File: src/rtl/start_arbiter_if.sv
// start_arbiter_if: request/release handshake and one-hot grant bus between requesters and the arbiter.
interface start_arbiter_if #(parameter int N_REQ = 4);
  logic [N_REQ-1:0] req_i;
  logic [N_REQ-1:0] done_i;
  logic [N_REQ-1:0] gnt_o;
  modport master(output req_i, done_i, input gnt_o);
  modport slave(input req_i, done_i, output gnt_o);
endinterface

File: src/rtl/start_arbiter.sv
// start_arbiter: IDLE->INIT->STRT bring-up, then round-robin one-hot grants with a per-grant hold watchdog.
module start_arbiter #(
  parameter int N_REQ       = 4,
  parameter int INIT_CYCLES = 8,
  parameter int MAX_HOLD    = 16
) (
  input  logic                  clock_i,
  input  logic                  reset_i,
  input  logic                  enable_i,
  input  logic                  stop_i,
  start_arbiter_if.slave        bus,
  output logic [2:0]            state_o,
  output logic                  ready_o,
  output logic                  timeout_o
);
  localparam int PW = (N_REQ > 1) ? $clog2(N_REQ) : 1;
  localparam int IW = $clog2(INIT_CYCLES + 1);
  localparam int HW = $clog2(MAX_HOLD);
  typedef logic [PW:0] ext_t;
  typedef enum logic [2:0] {IDLE = 3'b001, INIT = 3'b010, STRT = 3'b100} state_t;

  state_t           state, state_n;
  logic [IW-1:0]    init_cnt, init_n;
  logic [HW-1:0]    hold_cnt, hold_n;
  logic [PW-1:0]    ptr, ptr_n, gidx, gidx_n, sel, nxt;
  logic [N_REQ-1:0] gnt, gnt_n;
  logic             to_r, to_n, found, rel;

  assign state_o   = state;
  assign ready_o   = (state == STRT);
  assign timeout_o = to_r;
  assign bus.gnt_o = gnt;

  // Descending scan so the requester closest to the pointer wins.
  always_comb begin
    found = 1'b0;
    sel   = '0;
    for (int i = N_REQ - 1; i >= 0; i--) begin
      ext_t s;
      s = {1'b0, ptr} + ext_t'(i);
      s = (s >= ext_t'(N_REQ)) ? s - ext_t'(N_REQ) : s;
      if (bus.req_i[s[PW-1:0]]) begin
        found = 1'b1;
        sel   = s[PW-1:0];
      end
    end
  end

  assign rel = bus.done_i[gidx] | ~bus.req_i[gidx];
  assign nxt = (gidx == PW'(N_REQ - 1)) ? '0 : gidx + 1'b1;

  always_comb begin
    state_n = state;
    init_n  = init_cnt;
    hold_n  = hold_cnt;
    ptr_n   = ptr;
    gidx_n  = gidx;
    gnt_n   = gnt;
    to_n    = 1'b0;
    case (state)
      IDLE: begin
        gnt_n = '0;
        if (enable_i && !stop_i) begin
          state_n = INIT;
          init_n  = IW'(INIT_CYCLES - 1);
        end
      end
      INIT: begin
        gnt_n = '0;
        if (stop_i || !enable_i) state_n = IDLE;
        else if (init_cnt == '0) state_n = STRT;
        else init_n = init_cnt - 1'b1;
      end
      STRT: begin
        if (stop_i || !enable_i) begin
          state_n = IDLE;
          gnt_n   = '0;
        end else if (gnt == '0) begin
          if (found) begin
            gnt_n  = N_REQ'(1) << sel;
            gidx_n = sel;
            hold_n = '0;
          end
        end else if (rel) begin
          gnt_n = '0;
          ptr_n = nxt;
        end else if (hold_cnt == HW'(MAX_HOLD - 1)) begin
          gnt_n = '0;
          to_n  = 1'b1;
          ptr_n = nxt;
        end else hold_n = hold_cnt + 1'b1;
      end
      default: begin
        state_n = IDLE;
        gnt_n   = '0;
      end
    endcase
  end

  always_ff @(posedge clock_i or negedge reset_i) begin
    if (!reset_i) begin
      state    <= IDLE;
      init_cnt <= '0;
      hold_cnt <= '0;
      ptr      <= '0;
      gidx     <= '0;
      gnt      <= '0;
      to_r     <= 1'b0;
    end else begin
      state    <= state_n;
      init_cnt <= init_n;
      hold_cnt <= hold_n;
      ptr      <= ptr_n;
      gidx     <= gidx_n;
      gnt      <= gnt_n;
      to_r     <= to_n;
    end
  end
endmodule

File: src/flat_wrapper.sv
// flat-port wrapper written by rule: the top's interface ports become plain ports
module start_arbiter_flat 
#(
  parameter int N_REQ       = 4,
  parameter int INIT_CYCLES = 8,
  parameter int MAX_HOLD    = 16
)
  (clock_i, reset_i, enable_i, stop_i, state_o, ready_o, timeout_o, bus_req_i, bus_done_i, bus_gnt_o);
  start_arbiter_if #(.N_REQ(N_REQ)) bus_i ();
  input  logic clock_i;
  input  logic reset_i;
  input  logic enable_i;
  input  logic stop_i;
  output logic [2:0] state_o;
  output logic ready_o;
  output logic timeout_o;
  input wire logic [$bits(bus_i.req_i)-1:0] bus_req_i;
  input wire logic [$bits(bus_i.done_i)-1:0] bus_done_i;
  output wire logic [$bits(bus_i.gnt_o)-1:0] bus_gnt_o;
  assign bus_i.req_i = bus_req_i;
  assign bus_i.done_i = bus_done_i;
  assign bus_gnt_o = bus_i.gnt_o;
  start_arbiter #(.N_REQ(N_REQ), .INIT_CYCLES(INIT_CYCLES), .MAX_HOLD(MAX_HOLD)) u_core (.clock_i(clock_i), .reset_i(reset_i), .enable_i(enable_i), .stop_i(stop_i), .bus(bus_i), .state_o(state_o), .ready_o(ready_o), .timeout_o(timeout_o));
endmodule
File: config.mk
export PLATFORM = asap7
export DESIGN_NAME = start_arbiter_flat
export DESIGN_NICKNAME = d
export VERILOG_FILES = /design/src/rtl/start_arbiter_if.sv /design/src/rtl/start_arbiter.sv /design/src/flat_wrapper.sv
export SDC_FILE = /design/constraint.sdc
export NUM_CORES = 1
export LEC_CHECK = 0
export BUFFER_PORTS_ARGS = -buffer_cell BUFx2_ASAP7_75t_R
export CORE_MARGIN = 1
export CORE_UTILIZATION = 54
export CORNER = WC
export DETAILED_ROUTE_END_ITERATION = 8
export PLACE_DENSITY = 0.74
export SYNTH_ARGS = -nofsm -noshare
export SYNTH_HDL_FRONTEND = slang
export SYNTH_SLANG_ARGS = --single-unit
File: constraint.sdc
# times in ps, capacitances in fF
create_clock -name clock_i -period 500 [get_ports clock_i]
set_clock_uncertainty 10 [all_clocks]
set_input_delay 50 -clock clock_i [delete_from_list [all_inputs] [get_ports clock_i]]
set_output_delay 50 -clock clock_i [all_outputs]
set_load 5 [all_outputs]
==> run metrics, run 1 <==
Final Hold Viols 0; gr ovfl total 0; period utilization 89.19%; R2R Path Start u_core.gidx[0]$_DFFE_PN0P_; Vias 1395; clock sinks 20; Clock Latency Late Sink 67 ps; Max VDD drop 1707 uV; Area contributors post-synth DFFASRHQNx1 (40%), AO21x1 (6.0%), INVx1 (5.7%); CP max-delay cell DFFASRHQNx1; Slew Limit Fails 0; DP Cell Count 221; outcome finished, final reports clean; Multi-input gate area 9.346 um^2; top-area cell type share of the netlist area 39.72%; Initial Util 57.19%; Pwr Density 2332 nW/um^2; Req. time, crit path 533 ps; Total Power ~0.000052 W; GR Util All Layers approximately 7.7%; DIE AREA 63.11 um^2; WL M3 201 um; post-CTS sizing 0; nets 197; FF/Latch Area 7.582 um^2; CTS Buf Count 3; clock slew at reported path FFs about 50 ps; number of synthesized register bits 20; fin area 22.45 um^2; syn avg cell area 0.1335 um^2; port bufs 20; Hold Buf Count CTS 1; global-route wire length before repair approximately 600 um; Worst path depth 6; r2r endpoint u_core.bus.gnt_o[0]$_DFFE_PN0P_; leakage power approximately 250 nW; post-synthesis sequential area ratio 39.72%; FF-to-FF path depth 6; netlist area before placement 19.09 um^2; M2 Routed Length 113 um; Final HPWL DP 284.4 um; r2r setup slk about 54 ps; GP Congestion 0.4851; number of global-route vias before repair roughly 1.4k; CP Cell Sequence INVx1 -> AND4x1 -> OR4x2 -> AO21x1 -> OR4x1 -> OAI21x1; slowest stage delay, CP 125 ps; Antenna Violating Nets Remaining 0; setup bufs post-CTS 0; Final Setup Violations 0; # DRC 0; area leader, netlist DFFASRHQNx1; WL M4 22 um; worst setup path endpoint u_core.bus.gnt_o[0]$_DFFE_PN0P_; Worst setup EP type flip-flop; worst hold slack 4.418 ps; Vias/cell 6.200; first-iteration detailed-routing DRC count 39; core box area 33.37 um^2; Filler cells 184; Largest delay share family, worst path simple AND/OR/NAND/NOR gates; WP data arrival 479 ps; maximum fanout along the worst path 7; synth unique cells 37; worst-margin pin slew 138.2 ps; crit path kind flip-flop to flip-flop; FMAX 2243 MHz; drt pass-1 iters 4; CTS root buffer BUFx2; Worst Setup Start Kind flip-flop; largest net degree at the start of global routing 21; min Tclk post-route ~450 ps; placement row count 21; Area after DPL 22.16 um^2; H-tree levels 1; max-cap viol count 0; Post-Layout Cell Count 225; clock tree buffer depth 2; RSZ-0062 raised after global routing false; CP Buf/Inv Count 1; Top Ports 21; die width 7.944 um; total wire length 353 um; antenna diode count 0; Area Growth Syn to Fin 17.65%; gate count of the mapped netlist 143; Hold Crit Class input pin to asynchronous set/reset pin; Avg WL per Cell 1.569 um; Setup TNS Final 0 ps; clock tree from TritonCTS built; synth warn 1; Slew Limit Headroom 56.81%; Worst Setup SP u_core.gidx[0]$_DFFE_PN0P_; share of cells above drive strength 1 32.79%; DIE HEIGHT 7.944 um
-- worst min-delay path by stage --
| stage | end | from | cells after the start | slack, ps |
|---|---|---|---|---|
| finish | u_core.bus.gnt_o[1]$_DFFE_PN0P_ | reset_i | 2 | 4 |
| global route | u_core.bus.gnt_o[1]$_DFFE_PN0P_ | reset_i | 2 | 1 |
| CTS | u_core.bus.gnt_o[1]$_DFFE_PN0P_ | reset_i | 2 | 3 |
| detailed placement | u_core.bus.gnt_o[1]$_DFFE_PN0P_ | reset_i | 1 | 68 |
| global placement | u_core.bus.gnt_o[1]$_DFFE_PN0P_ | reset_i | 1 | 69 |
| floorplan | u_core.state_o[0]$_DFFE_PN1P_ | reset_i | 0 | -3 |
-- layer usage --
metal / share of wire, % / vias to the layer above / global-route usage [%]
M6: 0 / 0 / 0
M2: 32 / 766 / 15.03
M3: 57 / 62 / 18.01
M5: 4.2 / 0 / 2.620
M4: 6.2 / 22 / 1.639
M7: 0 / - / 0
M1: - / 545 / -
-- cell usage after synthesis (all sizes together) --
cell	count
OA21	7
DFFASRHQN	20
AND5	2
INV	32
XOR2	1
OAI21	1
NAND3	1
AO21	16
AO221	1
OA211	3
AOI22	1
AND3	8
OR2	3
NAND2	10
AND2	3
OR3	3
TIEHI	1
BUF	4
OR4	4
AOI211	2
AOI21	2
NOR2	5
AND4	10
OAI22	3
-- state kept, by name (all words and copies together), names as in the netlist --
name	cells
u_core.timeout_o	1
u_core.state_o	3
u_core.init_cnt	4
u_core.ptr	2
u_core.hold_cnt	4
u_core.bus.gnt_o	4
u_core.gidx	2
-- final cells by class --
| type | count | share of cell area [%] |
|---|---|---|
| Multi-Input combinational cell | 86 | 41.62 |
| Sequential cell | 20 | 33.77 |
| Timing Repair Buffer | 22 | 7.143 |
| Inverter | 32 | 7.143 |
| Tap cell | 42 | 5.455 |
| Tie cell | 20 | 3.896 |
| Clock buffer | 3 | 0.9740 |
-- report_power, final --
group           total, W  switching, W  internal (W)
Combinational  0.0000102    0.00000617    0.00000380
Clock          0.0000153     0.0000105    0.00000487
Sequential     0.0000269   0.000000744     0.0000261
Total          0.0000524     0.0000174     0.0000347
-- cells in the final DEF (no fill, tap or decap), drive strengths merged --
cell	synthesis	routed
AND4	10	10
OA21	7	7
OR2	3	3
AO221	1	1
INV	32	32
TIEHI	1	20
OAI22	3	3
AOI21	2	2
NAND2	10	10
BUF	4	25
NAND3	1	1
OAI21	1	1
AOI211	2	2
AO21	16	16
AND5	2	2
OR3	3	3
OR4	4	4
XOR2	1	1
AOI22	1	1
OA211	3	3
DFFASRHQN	20	20
AND3	8	8
AND2	3	3
NOR2	5	5
-- through the flow --
stage	utilization (%)	setup WS (ps)
after global routing	67.28	39.81
after global placement	66.40	68.71
final	67.28	54.07
after floorplan	-	68.74
after CTS	67.28	54.87
after detailed placement	66.40	57.90
-- kinds of logic (layout without fill, tap and decap cells) --
kind of cell           after synthesis  count (layout)  share of synthesized area (%)
AND/OR/NAND/NOR                     49              49                          27.50
AO/OA/AOI/OAI                       36              36                          20.63
buffers and inverters               36              57                          11.08
flip-flops                          20              20                          39.72
other                                1              20                         0.2292
XOR/XNOR                             1               1                         0.8403
No activity file was read; power rests on OpenSTA's default activity.
==> run 2: changes to the inputs <==
MAX_ROUTING_LAYER = M5   (was not set)
==> run metrics, run 2 (synthesized netlist as in run 1, its figures left out) <==
maximum fanout along the worst path 7 (unchanged); die width 7.944 um (unchanged); clock sinks 20 (unchanged); Final Setup Violations 0 (unchanged); Worst setup EP type flip-flop (unchanged); Filler cells 189 (was 184); most frequent cells in the layout INVx1 (25), BUFx2 (25), DFFASRHQNx1 (20), TIEHIx1 (20), AO21x1 (13) (unchanged); power share of the combinational group 19.3% (was 19.4%); GP Congestion 0.5126 (was 0.4851); clock tree buffer depth 2 (unchanged); Area after DPL 22.16 um^2 (unchanged); r2r endpoint u_core.bus.gnt_o[0]$_DFFE_PN0P_ (unchanged); largest net degree at the start of global routing 21 (unchanged); RSZ-0062 raised after global routing false (unchanged); setup bufs post-CTS 0 (unchanged); WL M4 25 um (was 22 um); Sw Ratio 33.16% (was 33.17%); Slew Limit Headroom 57.30% (was 56.81%); CTS root buffer BUFx2 (unchanged); Worst Setup SP u_core.gidx[0]$_DFFE_PN0P_ (unchanged); Setup TNS Final 0 ps (unchanged); DIE AREA 63.11 um^2 (unchanged); Pwr Density 2332 nW/um^2 (about the same); FMAX 2252 MHz (was 2243 MHz); Max VDD drop 1760 uV (was 1707 uV); WP data arrival 477 ps (was 479 ps); port bufs 20 (unchanged); R2R Path Start u_core.gidx[0]$_DFFE_PN0P_ (unchanged); antenna diode count 0 (unchanged); share of cells above drive strength 1 32.79% (unchanged); first-iteration detailed-routing DRC count 30 (was 39); Final Hold Viols 0 (unchanged); Final HPWL DP 280.5 um (was 284.4 um); Hold Crit Class input pin to asynchronous set/reset pin (unchanged); Core Util, Final 67.28% (unchanged); CTS Buf Count 3 (unchanged); Hold Buf Count CTS 1 (unchanged); clock slew at reported path FFs 50 ps (was 51 ps); min Tclk post-route 444.0 ps (was 445.9 ps); Slew Limit Fails 0 (unchanged); Top Ports 21 (unchanged); crit path kind flip-flop to flip-flop (unchanged); Worst Setup Start Kind flip-flop (unchanged); H-tree levels 1 (unchanged); Req. time, crit path 533 ps (about the same); Clock power frac 29.4% (was 29.3%); worst setup path endpoint u_core.bus.gnt_o[0]$_DFFE_PN0P_ (unchanged); period utilization 88.79% (was 89.19%); gr ovfl total 0 (unchanged); Area Growth Syn to Fin 17.65% (unchanged); fin area 22.45 um^2 (unchanged); post-CTS sizing 0 (unchanged); Vias/cell 6.182 (was 6.200); r2r setup slk 56 ps (was 54 ps); WL M3 191 um (was 201 um); global-route wire length before repair 585 um (was 601 um); worst-margin pin slew 136.6 ps (was 138.2 ps); internal power of the cells 0.00003474 W (about the same); Avg WL per Cell 1.533 um (was 1.569 um); Initial Util 57.19% (unchanged); drt pass-1 iters 3 (was 4); sequential power share 51.3% (about the same); max-cap viol count 0 (unchanged); leakage power 248.9 nW (unchanged); GR Util All Layers 9.681% (was 7.723%); Antenna Violating Nets Remaining 0 (unchanged); worst hold slack 4.148 ps (was 4.418 ps); outcome finished, final reports clean (unchanged); FF-to-FF path depth 6 (unchanged); number of global-route vias before repair 1352 (was 1361); nets 197 (unchanged); Vias 1391 (was 1395); total net switching power 0.00001736 W (was 0.00001737 W); clock tree from TritonCTS built (unchanged); total wire length 345 um (was 353 um); M2 Routed Length 111 um (was 113 um); core box area 33.37 um^2 (unchanged); Clock Latency Late Sink 67 ps (about the same); DIE HEIGHT 7.944 um (unchanged); # DRC 0 (unchanged); placement row count 21 (unchanged)
==> run 2: cell counts in the layout (fill, tap and decap cells not counted) <==
No cell type changed its count.
==> run 2: how the worst min path moves through the flow <==
stage	start	to	depth (start not counted)
final	reset_i	u_core.bus.gnt_o[3]$_DFFE_PN0P_	2
after global routing	reset_i	u_core.bus.gnt_o[1]$_DFFE_PN0P_	2
after CTS	reset_i	u_core.bus.gnt_o[1]$_DFFE_PN0P_	2
after detailed placement	reset_i	u_core.bus.gnt_o[1]$_DFFE_PN0P_	1
after global placement	reset_i	u_core.bus.gnt_o[1]$_DFFE_PN0P_	1
after floorplan	reset_i	u_core.state_o[0]$_DFFE_PN1P_	0
==> run 2: critical path: stages (launching register included) <==
cell	delay, ps
DFFASRHQNx1	125
INVx1	30
AND4x1	29
OR4x2	88
AO21x1	54
OR4x1	68
OAI21x1	15
==> run 2: metal layers <==
metal	track usage, %	share of wire, %
M3	17.12	55
M7	-	0
M5	2.479	4.6
M6	-	0
M4	1.776	7.2
M2	14.47	32
==> run 2: through the flow <==
step,worst slack [ps],std cells,total power [W]
5_1_grt,44.35,225,0.00005402
3_3_place_gp,68.67,221,0.00003744
3_5_place_dp,59.96,221,0.00003765
4_1_cts,57.28,225,0.00005260
2_1_floorplan,68.74,162,0.00003450
6_report,56.04,225,0.00005235
==> run 2: power by group through the flow <==
stage,sequential (W),clock (W),combinational [W]
global route,0.0000269,0.0000165,0.0000106
CTS,0.0000269,0.0000157,0.0000100
global placement,0.0000277,0,0.00000977
detailed placement,0.0000277,0,0.00000992
finish,0.0000269,0.0000154,0.0000101
floorplan,0.0000276,0,0.00000689
==> run 2: cell type report <==
class | instances | area, um^2 | area share, %
Sequential cell | 20 | 7.582 | 33.77
Clock buffer | 3 | 0.2187 | 0.9740
Multi-Input combinational cell | 86 | 9.346 | 41.62
Inverter | 32 | 1.604 | 7.143
Tie cell | 20 | 0.8748 | 3.896
Timing Repair Buffer | 22 | 1.604 | 7.143
Tap cell | 42 | 1.225 | 5.455
==> run 3: changes to the inputs <==
CORE_MARGIN = 2.5   (was 1)
GPL_TIMING_DRIVEN = 0   (was not set)
==> run metrics, run 3 (synthesized netlist as in run 1, its figures left out) <==
power share of the combinational group 19.6% (was 19.3%); first-iteration detailed-routing DRC count 29 (was 30); nets 200 (was 197); Setup TNS Final 0 ps (unchanged); min Tclk post-route 457.3 ps (was 444.0 ps); leakage power 268.5 nW (was 248.9 nW); DIE AREA 119.8 um^2 (was 63.11 um^2); WL M3 200 um (was 191 um); Req. time, crit path 527 ps (was 533 ps); Core Util, Final 68.59% (was 67.28%); Antenna Violating Nets Remaining 0 (unchanged); clock tree from TritonCTS built (unchanged); die width 10.94 um (was 7.944 um); Pwr Density 2278 nW/um^2 (was 2332 nW/um^2); antenna diode count 0 (unchanged); Clock Latency Late Sink 67 ps (about the same); Slew Limit Headroom 57.36% (was 57.30%); clock slew at reported path FFs 47 ps (was 50 ps); Final HPWL DP 302 um (was 280.5 um); GP Congestion 0.5195 (was 0.5126); WL M4 21 um (was 25 um); period utilization 91.47% (was 88.79%); maximum fanout along the worst path 7 (unchanged); gr ovfl total 0 (unchanged); # DRC 0 (unchanged); most frequent cells in the layout INVx1 (25), BUFx2 (25), DFFASRHQNx1 (20), TIEHIx1 (20), AO21x1 (13) (unchanged); WP data arrival 485 ps (was 477 ps); DIE HEIGHT 10.94 um (was 7.944 um); number of global-route vias before repair 1343 (was 1352); Worst setup EP type flip-flop (unchanged); worst hold slack 4.160 ps (was 4.148 ps); Post-Layout Cell Count 228 (was 225); clock tree buffer depth 2 (unchanged); Final Hold Viols 0 (unchanged); worst-margin pin slew 136.4 ps (was 136.6 ps); M2 Routed Length 122 um (was 111 um); Vias 1365 (was 1391); Total Power 0.00005214 W (was 0.00005235 W); port bufs 20 (unchanged); core box area 33.37 um^2 (unchanged); DP Cell Count 224 (was 221); Final Setup Violations 0 (unchanged); Top Ports 21 (unchanged); max-cap viol count 0 (unchanged); sequential power share 51.5% (was 51.3%); RSZ-0062 raised after global routing false (unchanged); GR Util All Layers 4.915% (was 9.681%); Initial Util 57.19% (unchanged); Vias/cell 5.987 (was 6.182); clock sinks 20 (unchanged); total net switching power 0.00001703 W (was 0.00001736 W); Hold Crit Class input pin to asynchronous set/reset pin (unchanged); Clock power frac 28.9% (was 29.4%); Area Growth Syn to Fin 19.94% (was 17.65%); share of cells above drive strength 1 33.87% (was 32.79%); drt pass-1 iters 2 (was 3); CTS Buf Count 3 (unchanged); outcome finished, final reports clean (unchanged); CTS root buffer BUFx2 (unchanged); Worst Setup Start Kind flip-flop (unchanged); placement row count 21 (unchanged); internal power of the cells 0.00003484 W (was 0.00003474 W); Top Metal Used M5 (unchanged); H-tree levels 1 (unchanged); global-route wire length before repair 602 um (was 585 um); FMAX 2187 MHz (was 2252 MHz); total wire length 368 um (was 345 um); Max VDD drop 1454 uV (was 1760 uV); crit path kind flip-flop to flip-flop (unchanged); largest net degree at the start of global routing 21 (unchanged); Sw Ratio 32.66% (was 33.16%); post-CTS sizing 0 (unchanged); Avg WL per Cell 1.614 um (was 1.533 um); Slew Limit Fails 0 (unchanged)
==> run 3: worst paths after layout <==
check                      cells past startpoint                      startpoint  slack (ps)                              end
max                                            6      u_core.gidx[0]$_DFFE_PN0P_          43  u_core.bus.gnt_o[0]$_DFFE_PN0P_
min                                            2                         reset_i           4  u_core.bus.gnt_o[2]$_DFFE_PN0P_
max reg2reg                                    6      u_core.gidx[0]$_DFFE_PN0P_          43  u_core.bus.gnt_o[0]$_DFFE_PN0P_
min reg2reg                                    1  u_core.init_cnt[3]$_DFFE_PN0P_          76   u_core.init_cnt[3]$_DFFE_PN0P_
max in group asynchronous                      2                         reset_i         401    u_core.state_o[0]$_DFFE_PN1P_
min in group clock_i                           4                    bus_req_i[3]          48       u_core.gidx[1]$_DFFE_PN0P_
==> run 3: metrics by stage <==
stage / instance area, um^2 / setup slack [ps]
floorplan: 19.92 / 68.74
global placement: 22.60 / 58.89
detailed placement: 22.60 / 49.37
CTS: 22.89 / 44.26
global route: 22.89 / 26.78
finish: 22.89 / 42.66
==> run 3: what timing repair did <==
item / 4_1_cts / 5_1_grt
hold endpoints to repair: 19 / 0
hold buffers: 1 / 0
setup buffers: 0 / 0
==> run 3: cell type report <==
| type | instances | area, um^2 |
|---|---|---|
| Timing Repair Buffer | 21 | 1.531 |
| Tap cell | 42 | 1.225 |
| Inverter | 32 | 1.604 |
| Multi-Input combinational cell | 86 | 9.346 |
| Fill cell | 204 | 10.48 |
| Buffer | 4 | 0.5103 |
| Tie cell | 20 | 0.8748 |
| Clock buffer | 3 | 0.2187 |
| Sequential cell | 20 | 7.582 |
==> run 3: worst max-delay path, cell delays in order (launching register included) <==
cell and delay (ps):
DFFASRHQNx1 129, INVx1 34, AND4x1 30, OR4x2 88
AO21x1 53, OR4x1 67, OAI21x1 15
==> run 3: metal layers <==
| metal | track usage, % | vias to the layer above |
|---|---|---|
| M4 | 1.123 | 20 |
| M6 | - | 0 |
| M5 | 1.849 | 0 |
| M3 | 8.350 | 56 |
| M7 | - | - |
| M2 | 6.894 | 738 |
| M1 | - | 551 |
==> run 3: power groups by stage <==
stage	Sequential [W]	Clock (W)	Combinational (W)
global placement	0.0000277	0	0.00000984
global route	0.0000269	0.0000169	0.0000107
CTS	0.0000268	0.0000158	0.0000102
detailed placement	0.0000277	0	0.0000101
finish	0.0000268	0.0000151	0.0000102
floorplan	0.0000276	0	0.00000689
